## src/rtl/pic_host_sequencer_if.sv

```systemverilog
// CPU-side bus to the 8259A: chip strobes, A0, split data bus, INTA# and INT.
// The sequencer is the master; the PIC (or its model) is the slave.
interface pic_host_sequencer_if;
  logic       chip_select_n;
  logic       write_enable_n;
  logic       read_enable_n;
  logic       address;
  logic [7:0] data_bus_out;
  logic       data_bus_io;
  logic [7:0] data_bus_in;
  logic       interrupt_acknowledge_n;
  logic       interrupt_to_cpu;

  modport master (
    output chip_select_n, write_enable_n, read_enable_n, address,
           data_bus_out, data_bus_io, interrupt_acknowledge_n,
    input  data_bus_in, interrupt_to_cpu
  );

  modport slave (
    input  chip_select_n, write_enable_n, read_enable_n, address,
           data_bus_out, data_bus_io, interrupt_acknowledge_n,
    output data_bus_in, interrupt_to_cpu
  );
endinterface

```

## src/rtl/pic_host_sequencer.sv

```systemverilog
// 8259A host sequencer: writes ICW1..ICW4 + OCW1 on request, then answers INT
// with an INTA# pulse train (2 pulses in 8086 mode, 3 in MCS-80 mode) and captures the vector bytes.
module pic_host_sequencer #(
  parameter int STROBE_CYCLES = 2,
  parameter int GAP_CYCLES    = 1
) (
  input  logic                        clock,
  input  logic                        reset,
  input  logic                        start_init,
  input  logic [7:0]                  cfg_icw1,
  input  logic [7:0]                  cfg_icw2,
  input  logic [7:0]                  cfg_icw3,
  input  logic [7:0]                  cfg_icw4,
  input  logic [7:0]                  cfg_ocw1,
  input  logic                        ack_enable,
  pic_host_sequencer_if.master        pic,
  output logic [7:0]                  vector_byte0,
  output logic [7:0]                  vector_byte1,
  output logic [7:0]                  vector_byte2,
  output logic                        vector_valid,
  output logic                        busy,
  output logic                        init_done
);

  localparam int CNT_MAX = (STROBE_CYCLES > GAP_CYCLES) ? STROBE_CYCLES : GAP_CYCLES;
  localparam int CNT_W   = $clog2(CNT_MAX + 1);
  localparam logic [CNT_W-1:0] STROBE_LOAD = CNT_W'(STROBE_CYCLES - 1);
  localparam logic [CNT_W-1:0] GAP_LOAD    = CNT_W'(GAP_CYCLES - 1);
  localparam logic [2:0]       WORD_NONE   = 3'd5;

  typedef enum logic [2:0] {
    IDLE, WR_SETUP, WR_STROBE, WR_GAP, ACK_STROBE, ACK_GAP, ACK_DONE
  } state_t;

  state_t           state, state_nxt;
  logic [CNT_W-1:0] cnt, cnt_nxt;
  logic [2:0]       word_idx, word_idx_nxt;
  logic [1:0]       pulse_idx, pulse_idx_nxt;
  logic             init_done_nxt;
  logic             load_cfg;
  logic             capture;
  logic [2:0]       word_next;
  logic [1:0]       last_pulse;
  logic [7:0]       wr_data_nxt;
  logic [7:0]       data_q;
  logic             addr_q;
  logic [7:0]       icw1_q, icw2_q, icw3_q, icw4_q, ocw1_q;

  // Word order is ICW1, ICW2, ICW3, ICW4, OCW1 (0..4); returns the next word
  // the latched ICW1 enables after idx, or WORD_NONE when the list is exhausted.
  function automatic logic [2:0] next_word_f(input logic [2:0] idx, input logic [7:0] icw1);
    logic [4:0] en;
    logic [2:0] nxt;
    en  = {1'b1, icw1[0], ~icw1[1], 1'b1, 1'b1};
    nxt = WORD_NONE;
    for (int i = 4; i >= 0; i--)
      if (3'(i) > idx && en[i]) nxt = 3'(i);
    return nxt;
  endfunction

  assign word_next  = next_word_f(word_idx, icw1_q);
  // ICW4 is only written when ICW1 asks for it, so 8086 mode needs both bits.
  assign last_pulse = (icw1_q[0] && icw4_q[0]) ? 2'd1 : 2'd2;

  always_ff @(posedge clock) begin
    if (reset) begin
      state     <= IDLE;
      cnt       <= '0;
      word_idx  <= '0;
      pulse_idx <= '0;
      init_done <= 1'b0;
    end else begin
      state     <= state_nxt;
      cnt       <= cnt_nxt;
      word_idx  <= word_idx_nxt;
      pulse_idx <= pulse_idx_nxt;
      init_done <= init_done_nxt;
    end
  end

  always_comb begin
    state_nxt     = state;
    cnt_nxt       = cnt;
    word_idx_nxt  = word_idx;
    pulse_idx_nxt = pulse_idx;
    init_done_nxt = init_done;
    load_cfg      = 1'b0;
    capture       = 1'b0;
    case (state)
      IDLE: begin
        if (start_init) begin
          state_nxt     = WR_SETUP;
          word_idx_nxt  = '0;
          cnt_nxt       = '0;
          load_cfg      = 1'b1;
          init_done_nxt = 1'b0;
        end else if (init_done && ack_enable && pic.interrupt_to_cpu) begin
          state_nxt     = ACK_STROBE;
          cnt_nxt       = STROBE_LOAD;
          pulse_idx_nxt = '0;
        end
      end
      WR_SETUP: begin
        state_nxt = WR_STROBE;
        cnt_nxt   = STROBE_LOAD;
      end
      WR_STROBE: begin
        if (cnt == '0) begin
          state_nxt = WR_GAP;
          cnt_nxt   = GAP_LOAD;
        end else begin
          cnt_nxt = cnt - CNT_W'(1);
        end
      end
      WR_GAP: begin
        if (cnt != '0) begin
          cnt_nxt = cnt - CNT_W'(1);
        end else if (word_next == WORD_NONE) begin
          state_nxt     = IDLE;
          cnt_nxt       = '0;
          init_done_nxt = 1'b1;
        end else begin
          state_nxt    = WR_SETUP;
          cnt_nxt      = '0;
          word_idx_nxt = word_next;
        end
      end
      ACK_STROBE: begin
        if (cnt == '0) begin
          capture   = 1'b1;
          state_nxt = ACK_GAP;
          cnt_nxt   = GAP_LOAD;
        end else begin
          cnt_nxt = cnt - CNT_W'(1);
        end
      end
      ACK_GAP: begin
        if (cnt != '0) begin
          cnt_nxt = cnt - CNT_W'(1);
        end else if (pulse_idx == last_pulse) begin
          state_nxt = ACK_DONE;
          cnt_nxt   = '0;
        end else begin
          state_nxt     = ACK_STROBE;
          cnt_nxt       = STROBE_LOAD;
          pulse_idx_nxt = pulse_idx + 2'd1;
        end
      end
      ACK_DONE: begin
        state_nxt = IDLE;
        cnt_nxt   = '0;
      end
      default: state_nxt = IDLE;
    endcase
  end

  // The first word comes straight from the inputs being latched on this edge.
  always_comb begin
    wr_data_nxt = cfg_icw1;
    if (!load_cfg) begin
      case (word_idx_nxt)
        3'd0:    wr_data_nxt = icw1_q;
        3'd1:    wr_data_nxt = icw2_q;
        3'd2:    wr_data_nxt = icw3_q;
        3'd3:    wr_data_nxt = icw4_q;
        default: wr_data_nxt = ocw1_q;
      endcase
    end
  end

  always_ff @(posedge clock) begin
    if (load_cfg) begin
      icw1_q <= cfg_icw1;
      icw2_q <= cfg_icw2;
      icw3_q <= cfg_icw3;
      icw4_q <= cfg_icw4;
      ocw1_q <= cfg_ocw1;
    end
  end

  always_ff @(posedge clock) begin
    if (reset) begin
      data_q       <= '0;
      addr_q       <= 1'b0;
      vector_byte0 <= '0;
      vector_byte1 <= '0;
      vector_byte2 <= '0;
    end else begin
      if (state_nxt == WR_SETUP) begin
        data_q <= wr_data_nxt;
        addr_q <= (word_idx_nxt != 3'd0);
      end
      if (capture) begin
        case (pulse_idx)
          2'd0:    vector_byte0 <= pic.data_bus_in;
          2'd1:    vector_byte1 <= pic.data_bus_in;
          default: vector_byte2 <= pic.data_bus_in;
        endcase
      end
    end
  end

  assign pic.chip_select_n           = !(state == WR_SETUP || state == WR_STROBE || state == WR_GAP);
  assign pic.write_enable_n          = (state != WR_STROBE);
  assign pic.read_enable_n           = 1'b1;
  assign pic.data_bus_io             = pic.chip_select_n;
  assign pic.interrupt_acknowledge_n = (state != ACK_STROBE);
  assign pic.address                 = addr_q;
  assign pic.data_bus_out            = data_q;
  assign vector_valid                = (state == ACK_DONE);
  assign busy                        = (state != IDLE);

endmodule

```

## src/flat_wrapper.sv

```systemverilog
// flat-port wrapper written by rule: the top's interface ports become plain ports
module pic_host_sequencer_flat 
#(
  parameter int STROBE_CYCLES = 2,
  parameter int GAP_CYCLES    = 1
)
  (clock, reset, start_init, cfg_icw1, cfg_icw2, cfg_icw3, cfg_icw4, cfg_ocw1, ack_enable, vector_byte0, vector_byte1, vector_byte2, vector_valid, busy, init_done, pic_chip_select_n, pic_write_enable_n, pic_read_enable_n, pic_address, pic_data_bus_out, pic_data_bus_io, pic_interrupt_acknowledge_n, pic_data_bus_in, pic_interrupt_to_cpu);
  pic_host_sequencer_if pic_i ();
  input  logic clock;
  input  logic reset;
  input  logic start_init;
  input  logic [7:0] cfg_icw1;
  input  logic [7:0] cfg_icw2;
  input  logic [7:0] cfg_icw3;
  input  logic [7:0] cfg_icw4;
  input  logic [7:0] cfg_ocw1;
  input  logic ack_enable;
  output logic [7:0] vector_byte0;
  output logic [7:0] vector_byte1;
  output logic [7:0] vector_byte2;
  output logic vector_valid;
  output logic busy;
  output logic init_done;
  output wire logic [$bits(pic_i.chip_select_n)-1:0] pic_chip_select_n;
  output wire logic [$bits(pic_i.write_enable_n)-1:0] pic_write_enable_n;
  output wire logic [$bits(pic_i.read_enable_n)-1:0] pic_read_enable_n;
  output wire logic [$bits(pic_i.address)-1:0] pic_address;
  output wire logic [$bits(pic_i.data_bus_out)-1:0] pic_data_bus_out;
  output wire logic [$bits(pic_i.data_bus_io)-1:0] pic_data_bus_io;
  output wire logic [$bits(pic_i.interrupt_acknowledge_n)-1:0] pic_interrupt_acknowledge_n;
  input wire logic [$bits(pic_i.data_bus_in)-1:0] pic_data_bus_in;
  input wire logic [$bits(pic_i.interrupt_to_cpu)-1:0] pic_interrupt_to_cpu;
  assign pic_chip_select_n = pic_i.chip_select_n;
  assign pic_write_enable_n = pic_i.write_enable_n;
  assign pic_read_enable_n = pic_i.read_enable_n;
  assign pic_address = pic_i.address;
  assign pic_data_bus_out = pic_i.data_bus_out;
  assign pic_data_bus_io = pic_i.data_bus_io;
  assign pic_interrupt_acknowledge_n = pic_i.interrupt_acknowledge_n;
  assign pic_i.data_bus_in = pic_data_bus_in;
  assign pic_i.interrupt_to_cpu = pic_interrupt_to_cpu;
  pic_host_sequencer #(.STROBE_CYCLES(STROBE_CYCLES), .GAP_CYCLES(GAP_CYCLES)) u_core (.clock(clock), .reset(reset), .start_init(start_init), .cfg_icw1(cfg_icw1), .cfg_icw2(cfg_icw2), .cfg_icw3(cfg_icw3), .cfg_icw4(cfg_icw4), .cfg_ocw1(cfg_ocw1), .ack_enable(ack_enable), .pic(pic_i), .vector_byte0(vector_byte0), .vector_byte1(vector_byte1), .vector_byte2(vector_byte2), .vector_valid(vector_valid), .busy(busy), .init_done(init_done));
endmodule
```

## config.mk

```make
export PLATFORM = asap7
export DESIGN_NAME = pic_host_sequencer_flat
export DESIGN_NICKNAME = d
export VERILOG_FILES = /design/src/rtl/pic_host_sequencer_if.sv /design/src/rtl/pic_host_sequencer.sv /design/src/flat_wrapper.sv
export SDC_FILE = /design/constraint.sdc
export NUM_CORES = 1
export LEC_CHECK = 0
export BUFFER_PORTS_ARGS = -buffer_cell BUFx2_ASAP7_75t_R
export CAP_MARGIN = 30
export CELL_PAD_IN_SITES_DETAIL_PLACEMENT = 1
export CELL_PAD_IN_SITES_GLOBAL_PLACEMENT = 1
export CORE_ASPECT_RATIO = 0.5
export CORE_UTILIZATION = 29
export CORNER = TC
export CTS_CLUSTER_SIZE = 28
export DETAILED_ROUTE_END_ITERATION = 10
export GPL_TIMING_DRIVEN = 0
export PLACE_DENSITY_LB_ADDON = 0.1
export SYNTH_ARGS = -nofsm -noshare
export SYNTH_HDL_FRONTEND = slang
export SYNTH_SLANG_ARGS = --single-unit
```

## constraint.sdc

```tcl
# times in ps, capacitances in fF
create_clock -name clock -period 310 [get_ports clock]
set_clock_uncertainty 20 [all_clocks]
set_input_delay 15.5 -clock clock [delete_from_list [all_inputs] [get_ports clock]]
set_output_delay 15.5 -clock clock [all_outputs]
set_load 2 [all_outputs]
```

==> results of run 1 <==
per-layer routing:
layer	share of wire	vias to the layer above	global-route usage
M6	0	0	0
M1	-	2096	-
M2	0.43	2647	0.164
M4	0.061	64	0.0278
M5	0.040	0	0.0204
M3	0.47	195	0.146
M7	0	-	0
critical path, stage by stage, from the launching register on:
cell      delay [ps]
DFFHQNx1          62
BUFx3             24
BUFx3             17
NOR2x1            14
AND2x2            34
OA21x2            24
OR2x2             29
BUFx6f            24
OR4x1             35
OA211x2           37
NOR2x1            10
synth_stat cells, types with 3 or more instances:
cell type / n
OR4x1: 7
NAND2x1: 38
OA211x2: 32
AND3x1: 13
AOI211x1: 7
AND2x2: 19
OR2x2: 8
AO221x1: 4
BUFx3: 4
AO21x1: 49
INVx1: 62
OR3x1: 19
DFFHQNx1: 81
NOR2x1: 34
AO32x1: 3
BUFx2: 22
AND4x1: 5
OA21x2: 22
AOI21x1: 4
layout by cell type, fill, tap and decap left out, types with 10 or more instances in the layout:
cell / Yosys / final
NOR2x1: 34 / 34
BUFx2: 22 / 277
AND3x1: 13 / 12
OR3x1: 19 / 19
INVx1: 62 / 61
AND2x2: 19 / 17
AO21x1: 49 / 48
DFFHQNx1: 81 / 81
OA211x2: 32 / 32
BUFx3: 4 / 27
BUFx6f: 2 / 13
BUFx4: 0 / 10
NAND2x1: 38 / 31
OA21x2: 22 / 22
logic make-up (layout without fill, tap and decap cells):
group                     count (synthesis)  after routing  share of synthesized area
xor gates and xnor gates                  1              1                    0.00289
other                                     1              1                   0.000788
AOI/OAI and AO/OA                       127            127                      0.247
DFF                                      81             81                      0.425
buffers and inverters                    90            395                     0.0893
and+or+nand+nor                         146            146                      0.235
flip-flops by register name, summed over array words and instances (netlist names), 3 cells and up:
signal	flops
u_core.word_idx	3
u_core.ocw1_q	8
u_core.vector_byte2	8
u_core.state	3
u_core.icw2_q	8
u_core.icw4_q	8
u_core.icw3_q	8
u_core.icw1_q	5
u_core.vector_byte0	8
u_core.pic.data_bus_out	8
u_core.vector_byte1	8
worst max path at each step:
stage | depth (start not counted) | startpoint | slack [ps] | endpoint
2_1_floorplan | 8 | u_core.cnt[1] | -28 | u_core.pic.data_bus_out[5]
3_3_place_gp | 8 | u_core.cnt[1] | -58 | u_core.pic.data_bus_out[5]
3_5_place_dp | 8 | u_core.cnt[1] | -57 | u_core.pic.data_bus_out[5]
4_1_cts | 9 | u_core.cnt[0] | -34 | u_core.pic.data_bus_out[5]
5_1_grt | 9 | u_core.state[2] | -41 | u_core.pic.data_bus_out[3]
6_report | 10 | u_core.state[1] | -34 | u_core.pic.data_bus_out[4]
metrics by stage:
step           utilization  hold WS, ps  power, mW  TNS [ps]  setup slack, ps
3_5_place_dp         0.349         20.7      0.575      -514            -57.3
3_3_place_gp         0.349         20.4      0.575      -522            -57.7
5_1_grt              0.448        0.539      0.842      -348            -41.0
2_1_floorplan            -         3.70      0.533      -131            -27.7
6_report             0.448         2.67      0.812      -231            -34.2
4_1_cts              0.425        -39.2      0.807      -225            -34.0
power by group through the flow:
stage	sequential [mW]	clock (mW)	combinational (mW)
finish	0.392	0.185	0.235
detailed placement	0.406	0	0.170
global placement	0.406	0	0.169
CTS	0.392	0.190	0.224
floorplan	0.401	0	0.133
global route	0.395	0.199	0.248
layout make-up:
cell class | instances | area [um^2] | area share
clock buffer | 13 | 1.39 | 0.0168
clock inverter | 2 | 0.146 | 0.00177
multi-input combinational | 274 | 27.6 | 0.335
tap | 70 | 2.04 | 0.0247
buffer | 23 | 2.42 | 0.0293
timing repair buffer | 295 | 22.5 | 0.273
inverter | 62 | 2.74 | 0.0332
tie | 1 | 0.0437 | 0.000530
sequential | 81 | 23.6 | 0.286
what timing repair did:
item | 4_1_cts | 5_1_grt
hold buffers | 131 | 42
pin swaps | 21 | 13
gates cloned | 1 | 0
resized for setup | 23 | 12
endpoints found under the setup margin | 36 | 39
hold endpoints to repair | 71 | 34
setup buffers | 23 | 7
==> impl_summary.md, run 1 <==
Status
The flow ran to the end, but the final reports show violations. The final reports fail on negative setup slack.

Routing
The detailed router put a total of 665 um of wire on M2. The post-detailed-route count of antenna-violating nets is 0. The total via count in the routed design is 5,002. Using the TritonRoute via totals, the vias-per-cell ratio works out to 6.09. The wire length on M4 is 94 um. After detailed routing, the M3 layer carries 723 um of wire.

The pre-antenna-repair detailed-routing pass consisted of 5 iterations. The number of remaining DRC errors is 0. The DRC violation total after the first TritonRoute iteration is 95. The average wire per standard cell is 1.88 um. The final layout contains routed wiring with a total length of 1550 um.

Timing
The setup slack of the critical path after layout is -34.2 ps. In this run the tightest slew margin relative to its limit is 0.780. Setup violations remaining at the end of the flow were counted as 8. Based on the critical path, the design can be clocked at up to 2910 MHz. Subtracting the final worst setup slack from the clock period gives 344 ps. Dividing the final minimum period by the clock period gives 1.11. Setup repair after global routing could not meet its margin everywhere. The hold violation count in the final report is 0. At the pin with the least slew margin, the transition time is 70.3 ps. The max-slew violation count is 0.

Cells and area
The finished layout holds 821 standard cells, fillers aside. With fillers left out, the area of the finished cells amounts to 82.5 um^2. The synthesis-to-finish area growth is 48.7%.

For this run, the post-layout net count is 800. The proportion of layout cells with a drive suffix above 1 is 0.573. The repair_antennas step left the layout with diodes totalling 0. The count of fill cells added during filler insertion is 1,309.

GRT
The number of global-route vias before repair is 4,894. Across every metal layer, demand over resource in global routing totals 0.0735. The first global-routing pass estimated 2350 um of wire.

The largest net degree at the start of global routing is 17. The total overflow left after global routing is 0.

Logic synthesis
The number of distinct standard cells referenced by the synthesized netlist is 29. The post-synthesis instance total is 446. After synthesis the netlist holds a flip-flop and latch count of 81.

The cell taking the most area after synthesis is DFFHQNx1. Summing every instance area after synthesis gives 55.5 um^2. Sorting the synthesized cells by area gives the leading types as DFFHQNx1 (43%), AO21x1 (7.7%), OA211x2 (6.7%).

The net count after synthesis is 499. The sequential area share after synthesis is 0.425. In the synthesized netlist the dominant register cell turns out to be DFFHQNx1. The average instance area after synthesis is 0.124 um^2.

In the synthesized netlist the async set-or-reset flop fraction comes to 0. The share of the synthesized area in the top cell type is 0.425. For this run, the number of Yosys warnings is 1.

Critical path
For the worst setup path, the data arrival time is 377 ps. In this run the critical register-to-register path is launched from u_core.state[1]. By startpoint and endpoint, the worst setup path is classified as flip-flop to flip-flop. The path depth of the worst reg2reg path is 10.

The largest fanout on the critical path is 7. In this run the critical register-to-register path is captured at u_core.pic.data_bus_out[4]. In this run the register-to-register setup slack is -34 ps. The required arrival time at the worst endpoint is 343 ps. The capturing element type of the critical path is a flip-flop. The sort of element at the start of the critical path is a flip-flop.

Power
The switching part of the total power is 0.282. The switching power is 229 uW. Of the total power, the clock network draws 0.228. The analysis attributes to cell leakage a power of 83.3 nW.

The design internal power is 583 uW. Of the total power, registers draw 0.483. VDD sags by at most 2280 uV. Dividing total power by cell area gives a power density of 9840 nW/um^2. The power share of the combinational group is 0.289.

Clocking
The clock-pin slew on the worst setup and hold paths is 24 ps. The number of buffers created by CTS is 9. Clock latency on the worst-skew pair, taken at its later pin, is 65 ps.

The cell at the root of the clock tree is BUFx4. The number of clock sinks is 81. The maximum clock path buffer count is 2.

The H-tree depth is 3. TritonCTS built the clock tree.

Placed design
The placed cell area is 64.4 um^2. In this run the tool buffered the top-level ports with 91 buffer cells. In this run, placement finished with an instance count of 607. The post-detailed-placement half-perimeter wirelength is 1050 um. The final weighted congestion in routability-driven placement is 0.549.

Min path
Along the worst hold path, the cell count comes to 6. The hold path endpoint is u_core.icw1_q[0]. In this run the worst hold path is classified as primary input to flip-flop.

The startpoint of the lowest-slack hold path is start_init.

Floorplanning
The placeable core region is 184 um^2. The horizontal die dimension is 21.6 um. In this run the count of I/O pins placed on the die edge is 94. The die covers 254 um^2. The number of placement rows is 35. In this run the vertical extent of the chip is 11.8 um. The initial utilization of the core area, before any placement, comes to 0.301.

Run
The max-capacitance violation count is 0.
(Power assumes the default switching activity.)
==> run 2: changes to the inputs <==
--- a/config.mk
+++ b/config.mk
@@ -15,6 +15,7 @@
 export CTS_CLUSTER_SIZE = 28
 export DETAILED_ROUTE_END_ITERATION = 10
 export GPL_TIMING_DRIVEN = 0
+export HOLD_SLACK_MARGIN = 12.0
 export PLACE_DENSITY_LB_ADDON = 0.1
 export SYNTH_ARGS = -nofsm -noshare
 export SYNTH_HDL_FRONTEND = slang
==> impl_summary.md, run 2 (same netlist as run 1, synthesis figures left out) <==
Placed design
The worst slack after detailed placement is -57.3 ps (unchanged). The placed cell count came to 607 (unchanged). The post-detailed-placement half-perimeter wirelength was 1050 um (unchanged). The number of I/O port buffers is 91 (unchanged). The final weighted congestion in routability-driven placement is 0.549 (unchanged). The placed cell area is 64.4 um^2 (unchanged).

Critical path
The worst setup path endpoint is u_core.pic.data_bus_out[4] (unchanged). The sort of element at the start of the critical path is a flip-flop (unchanged). The biggest cell delay along the critical path was 62 ps (about the same). Cell chain of the critical path: BUFx3 > BUFx3 > NOR2x1 > AND2x2 > OA21x2 > OR2x2 > BUFx6f > OR4x1 > OA211x2 > NOR2x1 (unchanged). The startpoint of the worst-slack reg-to-reg timing path is u_core.state[1] (unchanged). The required arrival time at the worst endpoint is 343 ps (about the same). The largest fanout on the critical path is 7 (unchanged). The logic depth of the worst path, buffers included is 10 (unchanged). The cell with the largest stage delay on the worst path is DFFHQNx1 (unchanged).

The count of buffering cells on the critical path with inverters included is 3 (unchanged). The reg2reg setup slack was -35 ps (was -34 ps). The critical register-to-register path endpoint was u_core.pic.data_bus_out[4] (unchanged). The kind of critical path is flip-flop to flip-flop (unchanged). The start point of the critical path is u_core.state[1] (unchanged). The path depth of the worst reg2reg path is 10 (unchanged).

The family with the most delay on the worst path is simple AND/OR/NAND/NOR gates (unchanged). The critical path arrival is 378 ps (was 377 ps). The capturing element type of the critical path was a flip-flop (unchanged).

Floorplanning
The number of placement rows is 35 (unchanged). The horizontal die dimension is 21.6 um (unchanged). The placeable core region is 184 um^2 (unchanged).

The number of top-level pins was 94 (unchanged). The die height was 11.8 um (unchanged). The effective utilization at floorplan came to 0.301 (unchanged). The die area came to 254 um^2 (unchanged).

Routing
The average via count per standard cell was 6.00 (was 6.09). The number of remaining DRC errors is 0 (unchanged). The DRC violation total after the first TritonRoute iteration is 75 (was 95). The wire length reported by the detailed router is 1590 um (was 1550 um).

The routed length on M3 is 754 um (was 723 um). The wire length on M2 is 688 um (was 665 um). The highest metal layer with signal wires is M5 (unchanged). The average wire per standard cell came to 1.90 um (was 1.88 um). The post-detailed-route count of antenna-violating nets is 0 (unchanged).

The total via count in the routed design is 5,011 (was 5,002). The wire length on M4 is 91 um (was 94 um). The length of the first detailed-routing pass in iterations is 4 (was 5).

Timing
The setup slack of the critical path after layout is -35.0 ps (was -34.2 ps). The count of endpoints failing setup in the final report is 8 (unchanged). Setup repair after global routing missed its margin: yes (unchanged). The final critical path time including I/O delays and setup is 345 ps (was 344 ps). The final-layout worst hold slack came to 15.5 ps (was 2.67 ps). The maximum achievable frequency is 2900 MHz (was 2910 MHz). The post-route clock period utilization is 1.11 (about the same). The headroom to the max-slew limit came to 0.781 (was 0.780). The max-slew violation count is 0 (unchanged). The aggregate negative setup slack is -234 ps (was -231 ps). The actual transition at the worst max-transition pin was 70.2 ps (was 70.3 ps). The hold violation count in the final report is 0 (unchanged).

Power
The total power is 802 uW (was 812 uW). The proportion of power drawn by flip-flops and latches is 0.489 (was 0.483). The design internal power is 576 uW (was 583 uW).

The standby leakage power was 84.2 nW (was 83.3 nW). The power share of the combinational group is 0.281 (was 0.289). The total power density per cell area came to 9610 nW/um^2 (was 9840 nW/um^2). The switching part of the total power is 0.283 (was 0.282). The clock share of power came to 0.230 (was 0.228). The switching power is 227 uW (was 229 uW). The largest voltage drop on the vdd net is 2230 uV (was 2280 uV).

Min path
The worst hold-check path type is primary input to flip-flop (unchanged).

GRT
The number of global-route vias before repair is 4,862 (was 4,894). The total congestion overflow came to 0 (unchanged). The total global-route track usage is 0.0739 (was 0.0735). The global-route wire length before repair is 2360 um (was 2350 um). The largest net degree at the start of global routing is 17 (unchanged).

Cells and area
The final standard cell area without fillers is 83.5 um^2 (was 82.5 um^2). The fraction of the core area covered by cells at the end of the flow came to 0.453 (was 0.448). Most used cells in the layout excluding fill and tap cells: BUFx2 (293), DFFHQNx1 (81), INVx1 (61), AO21x1 (48), NOR2x1 (34) (was BUFx2 (277), DFFHQNx1 (81), INVx1 (61), AO21x1 (48), NOR2x1 (34)). The leading cell type in the layout, fill and taps excluded was BUFx2 (unchanged). The final cell count without fillers is 835 (was 821). The count of antenna diodes in the layout came to 0 (unchanged). The layout net count is 814 (was 800).

The synthesis-to-finish area growth is 50.4% (was 48.7%). The proportion of layout cells with a drive suffix above 1 was 0.580 (was 0.573).

Clocking
The cell at the root of the clock tree is BUFx4 (unchanged). The clock-pin slew on the worst setup and hold paths is 25 ps (was 24 ps). The maximum clock path buffer count was 2 (unchanged). The number of clock sinks is 81 (unchanged). The TritonCTS clock tree is done (unchanged).

The H-tree depth is 3 (unchanged). The number of buffers created by CTS is 9 (unchanged). The clock insertion delay at the later pin of the skew report is 65 ps (about the same).

Status
Outcome: complete, but fails checks (unchanged). Violated checks: negative setup slack (unchanged).

Run
The max-capacitance violation count is 0 (unchanged).
## run 2: layout make-up
class / instances / area [um^2]
plain buffers: 23 / 2.39
clock buffers: 13 / 1.39
clock inverters: 2 / 0.146
fillers: 1322 / 101
inverters: 62 / 2.74
multi-input cells: 274 / 27.6
flip-flops and latches: 81 / 23.6
well taps: 70 / 2.04
tie cells: 1 / 0.0437
repair buffers: 309 / 23.5
## run 2: worst reg2reg max path, delay by kind of cell, from the launching register on
family / cells / stage delay, ps
and+or+nand+nor: 5 / 125
DFF: 1 / 62
AOI/OAI and AO/OA: 2 / 61
buffers and inverters: 3 / 65
## run 2: worst min path at each step
| stage | from | endpoint | slack (ps) | cells past startpoint |
|---|---|---|---|---|
| after CTS | cfg_icw1[6] | u_core.pic.data_bus_out[6] | -39 | 4 |
| after global placement | cfg_ocw1[6] | u_core.ocw1_q[6] | 20 | 2 |
| after detailed placement | cfg_ocw1[6] | u_core.ocw1_q[6] | 21 | 2 |
| after global routing | cfg_icw4[5] | u_core.icw4_q[5] | 13 | 6 |
| after floorplan | cfg_ocw1[2] | u_core.ocw1_q[2] | 4 | 1 |
| final | cfg_icw2[4] | u_core.icw2_q[4] | 15 | 6 |
## run 2: repair_timing
action                                  4_1_cts  5_1_grt
endpoints found under the hold margin        72       30
setup buffers                                23        7
hold buffers                                131       56
pin swaps                                    21       14
endpoints found under the setup margin       36       30
resized for setup                            23       10
gates cloned                                  1        0
## run 2: routing by layer
layer / track usage / vias up
M1: - / 2124
M2: 0.165 / 2660
M3: 0.147 / 166
M4: 0.0281 / 61
M5: 0.0201 / 0
M6: 0 / 0
M7: 0 / -
## run 2: power groups by stage
| stage | clock network, mW | registers (mW) | logic (mW) |
|---|---|---|---|
| after floorplan | 0 | 0.401 | 0.133 |
| after global placement | 0 | 0.406 | 0.169 |
| after detailed placement | 0 | 0.406 | 0.170 |
| after CTS | 0.190 | 0.392 | 0.212 |
| after global routing | 0.199 | 0.395 | 0.238 |
| final | 0.185 | 0.392 | 0.226 |
==> run 3: changes to the inputs <==
--- a/config.mk
+++ b/config.mk
@@ -17,6 +17,7 @@
 export GPL_TIMING_DRIVEN = 0
 export HOLD_SLACK_MARGIN = 12.0
 export PLACE_DENSITY_LB_ADDON = 0.1
+export RECOVER_POWER = 100
 export SYNTH_ARGS = -nofsm -noshare
 export SYNTH_HDL_FRONTEND = slang
 export SYNTH_SLANG_ARGS = --single-unit
==> impl_summary.md, run 3 (same netlist as run 1, synthesis figures left out) <==
Routing
The wire length on M4 is 93 um (was 91 um). The DRC violation total after the first TritonRoute iteration came to 78 (was 75). The wire length on M2 was 691 um (was 688 um). The average via count per standard cell is 6.02 (was 6.00). The routed length on M3 is 755 um (was 754 um). The post-detailed-route count of antenna-violating nets is 0 (unchanged).

The wire length reported by the detailed router was 1600 um (was 1590 um). The length of the first detailed-routing pass in iterations is 4 (unchanged). The total via count in the routed design is 5,024 (was 5,011). The number of remaining DRC errors is 0 (unchanged).

The average wire per standard cell is 1.91 um (was 1.90 um).

Power
The total power density per cell area is 9630 nW/um^2 (was 9610 nW/um^2). The largest voltage drop on the vdd net is 2230 uV (about the same). The standby leakage power is 82.6 nW (was 84.2 nW).

Min path
The worst hold-check path type was primary input to flip-flop (unchanged). The instance count along the most critical hold path is 6 (unchanged). The hold path endpoint is u_core.icw2_q[4] (unchanged).

The startpoint of the lowest-slack hold path is cfg_icw2[4] (unchanged).

GRT
The total global-route track usage is 0.0739 (unchanged). The largest net degree at the start of global routing came to 17 (unchanged). The global-route wire length before repair is 2360 um (unchanged).

The total congestion overflow is 0 (unchanged). The number of global-route vias before repair was 4,862 (unchanged).

Clocking
The clock-pin slew on the worst setup and hold paths is 25 ps (about the same). The clock insertion delay at the later pin of the skew report is 65 ps (about the same). The cell at the root of the clock tree is BUFx4 (unchanged). The number of clock sinks came to 81 (unchanged). The number of buffers created by CTS is 9 (unchanged). The TritonCTS clock tree is done (unchanged). The H-tree depth is 3 (unchanged).

The maximum clock path buffer count was 2 (unchanged).

Cells and area
The synthesis-to-finish area growth is 49.4% (was 50.4%). The final standard cell area without fillers was 83.0 um^2 (was 83.5 um^2). The leading cell type in the layout, fill and taps excluded is BUFx2 (unchanged). The count of antenna diodes in the layout was 0 (unchanged).

The layout net count was 814 (unchanged). The count of fill cells added during filler insertion is 1,329 (was 1,322). Most used cells in the layout excluding fill and tap cells: BUFx2 (300), DFFHQNx1 (81), INVx1 (61), AO21x1 (48), NOR2x1 (34) (was BUFx2 (293), DFFHQNx1 (81), INVx1 (61), AO21x1 (48), NOR2x1 (34)). The proportion of layout cells with a drive suffix above 1 is 0.578 (was 0.580).

Timing
The headroom to the max-slew limit came to 0.780 (was 0.781). The final critical path time including I/O delays and setup is 346 ps (was 345 ps). The count of endpoints failing setup in the final report came to 24 (was 8). The max-slew violation count was 0 (unchanged).

The setup slack of the critical path after layout is -36.3 ps (was -35.0 ps). The hold violation count in the final report is 0 (unchanged). The post-route clock period utilization is 1.12 (was 1.11).

The actual transition at the worst max-transition pin is 70.4 ps (was 70.2 ps). The maximum achievable frequency is 2890 MHz (was 2900 MHz). Setup repair after global routing missed its margin: yes (unchanged).

Placed design
The final weighted congestion in routability-driven placement is 0.549 (unchanged). The placed cell area came to 64.4 um^2 (unchanged). The number of I/O port buffers is 91 (unchanged). The post-detailed-placement half-perimeter wirelength is 1050 um (unchanged). The worst slack after detailed placement is -57.3 ps (unchanged).

Floorplanning
The die height is 11.8 um (unchanged). The number of placement rows is 35 (unchanged). The effective utilization at floorplan is 0.301 (unchanged). The placeable core region is 184 um^2 (unchanged). The die area came to 254 um^2 (unchanged).

The number of top-level pins is 94 (unchanged). The horizontal die dimension was 21.6 um (unchanged).

Critical path
The largest fanout on the critical path was 10 (was 7). The path depth of the worst reg2reg path is 9 (was 10). The required arrival time at the worst endpoint is 343 ps (about the same).

The startpoint of the worst-slack reg-to-reg timing path was u_core.state[1] (unchanged). The capturing element type of the critical path is a flip-flop (unchanged). The reg2reg setup slack is -36 ps (was -35 ps). The critical register-to-register path endpoint is u_core.pic.data_bus_out[4] (unchanged). The kind of critical path is flip-flop to flip-flop (unchanged). The critical path arrival is 379 ps (was 378 ps). The sort of element at the start of the critical path is a flip-flop (unchanged).

Run
The max-capacitance violation count is 0 (unchanged).

Status
Violated checks: negative setup slack (unchanged). Outcome: complete, but fails checks (unchanged).
## run 3: critical path: stages, from the launching register on
cell and delay, ps:
DFFHQNx1 59, BUFx3 22, AND4x1 44, AO31x2 34, AO21x2 31, NAND2x2 14, BUFx6f 23, OR4x1 37
OA211x2 37, NOR2x1 10
## run 3: power breakdown
group	total, mW	switching, mW	internal [mW]
registers	0.392	0.0246	0.367
clock network	0.185	0.104	0.0805
logic	0.222	0.0971	0.125
total	0.799	0.226	0.573
## run 3: how the worst max path moves through the flow
stage                    start                    endpoint  depth (start not counted)
3_5_place_dp     u_core.cnt[1]  u_core.pic.data_bus_out[5]                          8
5_1_grt          u_core.cnt[0]  u_core.pic.data_bus_out[4]                          9
6_report       u_core.state[1]  u_core.pic.data_bus_out[4]                          9
4_1_cts          u_core.cnt[0]  u_core.pic.data_bus_out[5]                          9
3_3_place_gp     u_core.cnt[1]  u_core.pic.data_bus_out[5]                          8
2_1_floorplan    u_core.cnt[1]  u_core.pic.data_bus_out[5]                          8
## run 3: timing repair
| action | in CTS | in global routing |
|---|---|---|
| hold endpoints to repair | 72 | 30 |
| setup endpoints to repair | 36 | 30 |
| setup buffers | 23 | 7 |
| resized for setup | 23 | 10 |
| gates cloned | 1 | 0 |
| hold buffers | 131 | 56 |
| pin swaps | 21 | 14 |
## run 3: cell type report
cell class / instances / area [um^2] / area share
Multi-Input combinational cell: 274 / 27.5 / 0.331
Tie cell: 1 / 0.0437 / 0.000527
Timing Repair Buffer: 309 / 23.3 / 0.281
Clock inverter: 2 / 0.146 / 0.00176
Buffer: 23 / 2.25 / 0.0271
Clock buffer: 13 / 1.39 / 0.0167
Sequential cell: 81 / 23.6 / 0.285
Inverter: 62 / 2.74 / 0.0330
Tap cell: 70 / 2.04 / 0.0246
## run 3: per-stage QoR
step	setup TNS (ps)	std cells	hold WS, ps	utilization	total power, mW
final	-338	835	15.5	0.450	0.799
after global routing	-635	835	12.7	0.450	0.829
after CTS	-225	773	-39.2	0.425	0.795
after detailed placement	-514	607	20.7	0.349	0.575
after global placement	-522	607	20.4	0.349	0.575
after floorplan	-131	446	3.70	-	0.533
## run 3: per-layer routing
layer | part of all wire | global-route usage
M2 | 0.43 | 0.165
M3 | 0.47 | 0.147
M4 | 0.058 | 0.0281
M5 | 0.035 | 0.0201
M6 | 0 | 0
M7 | 0 | 0
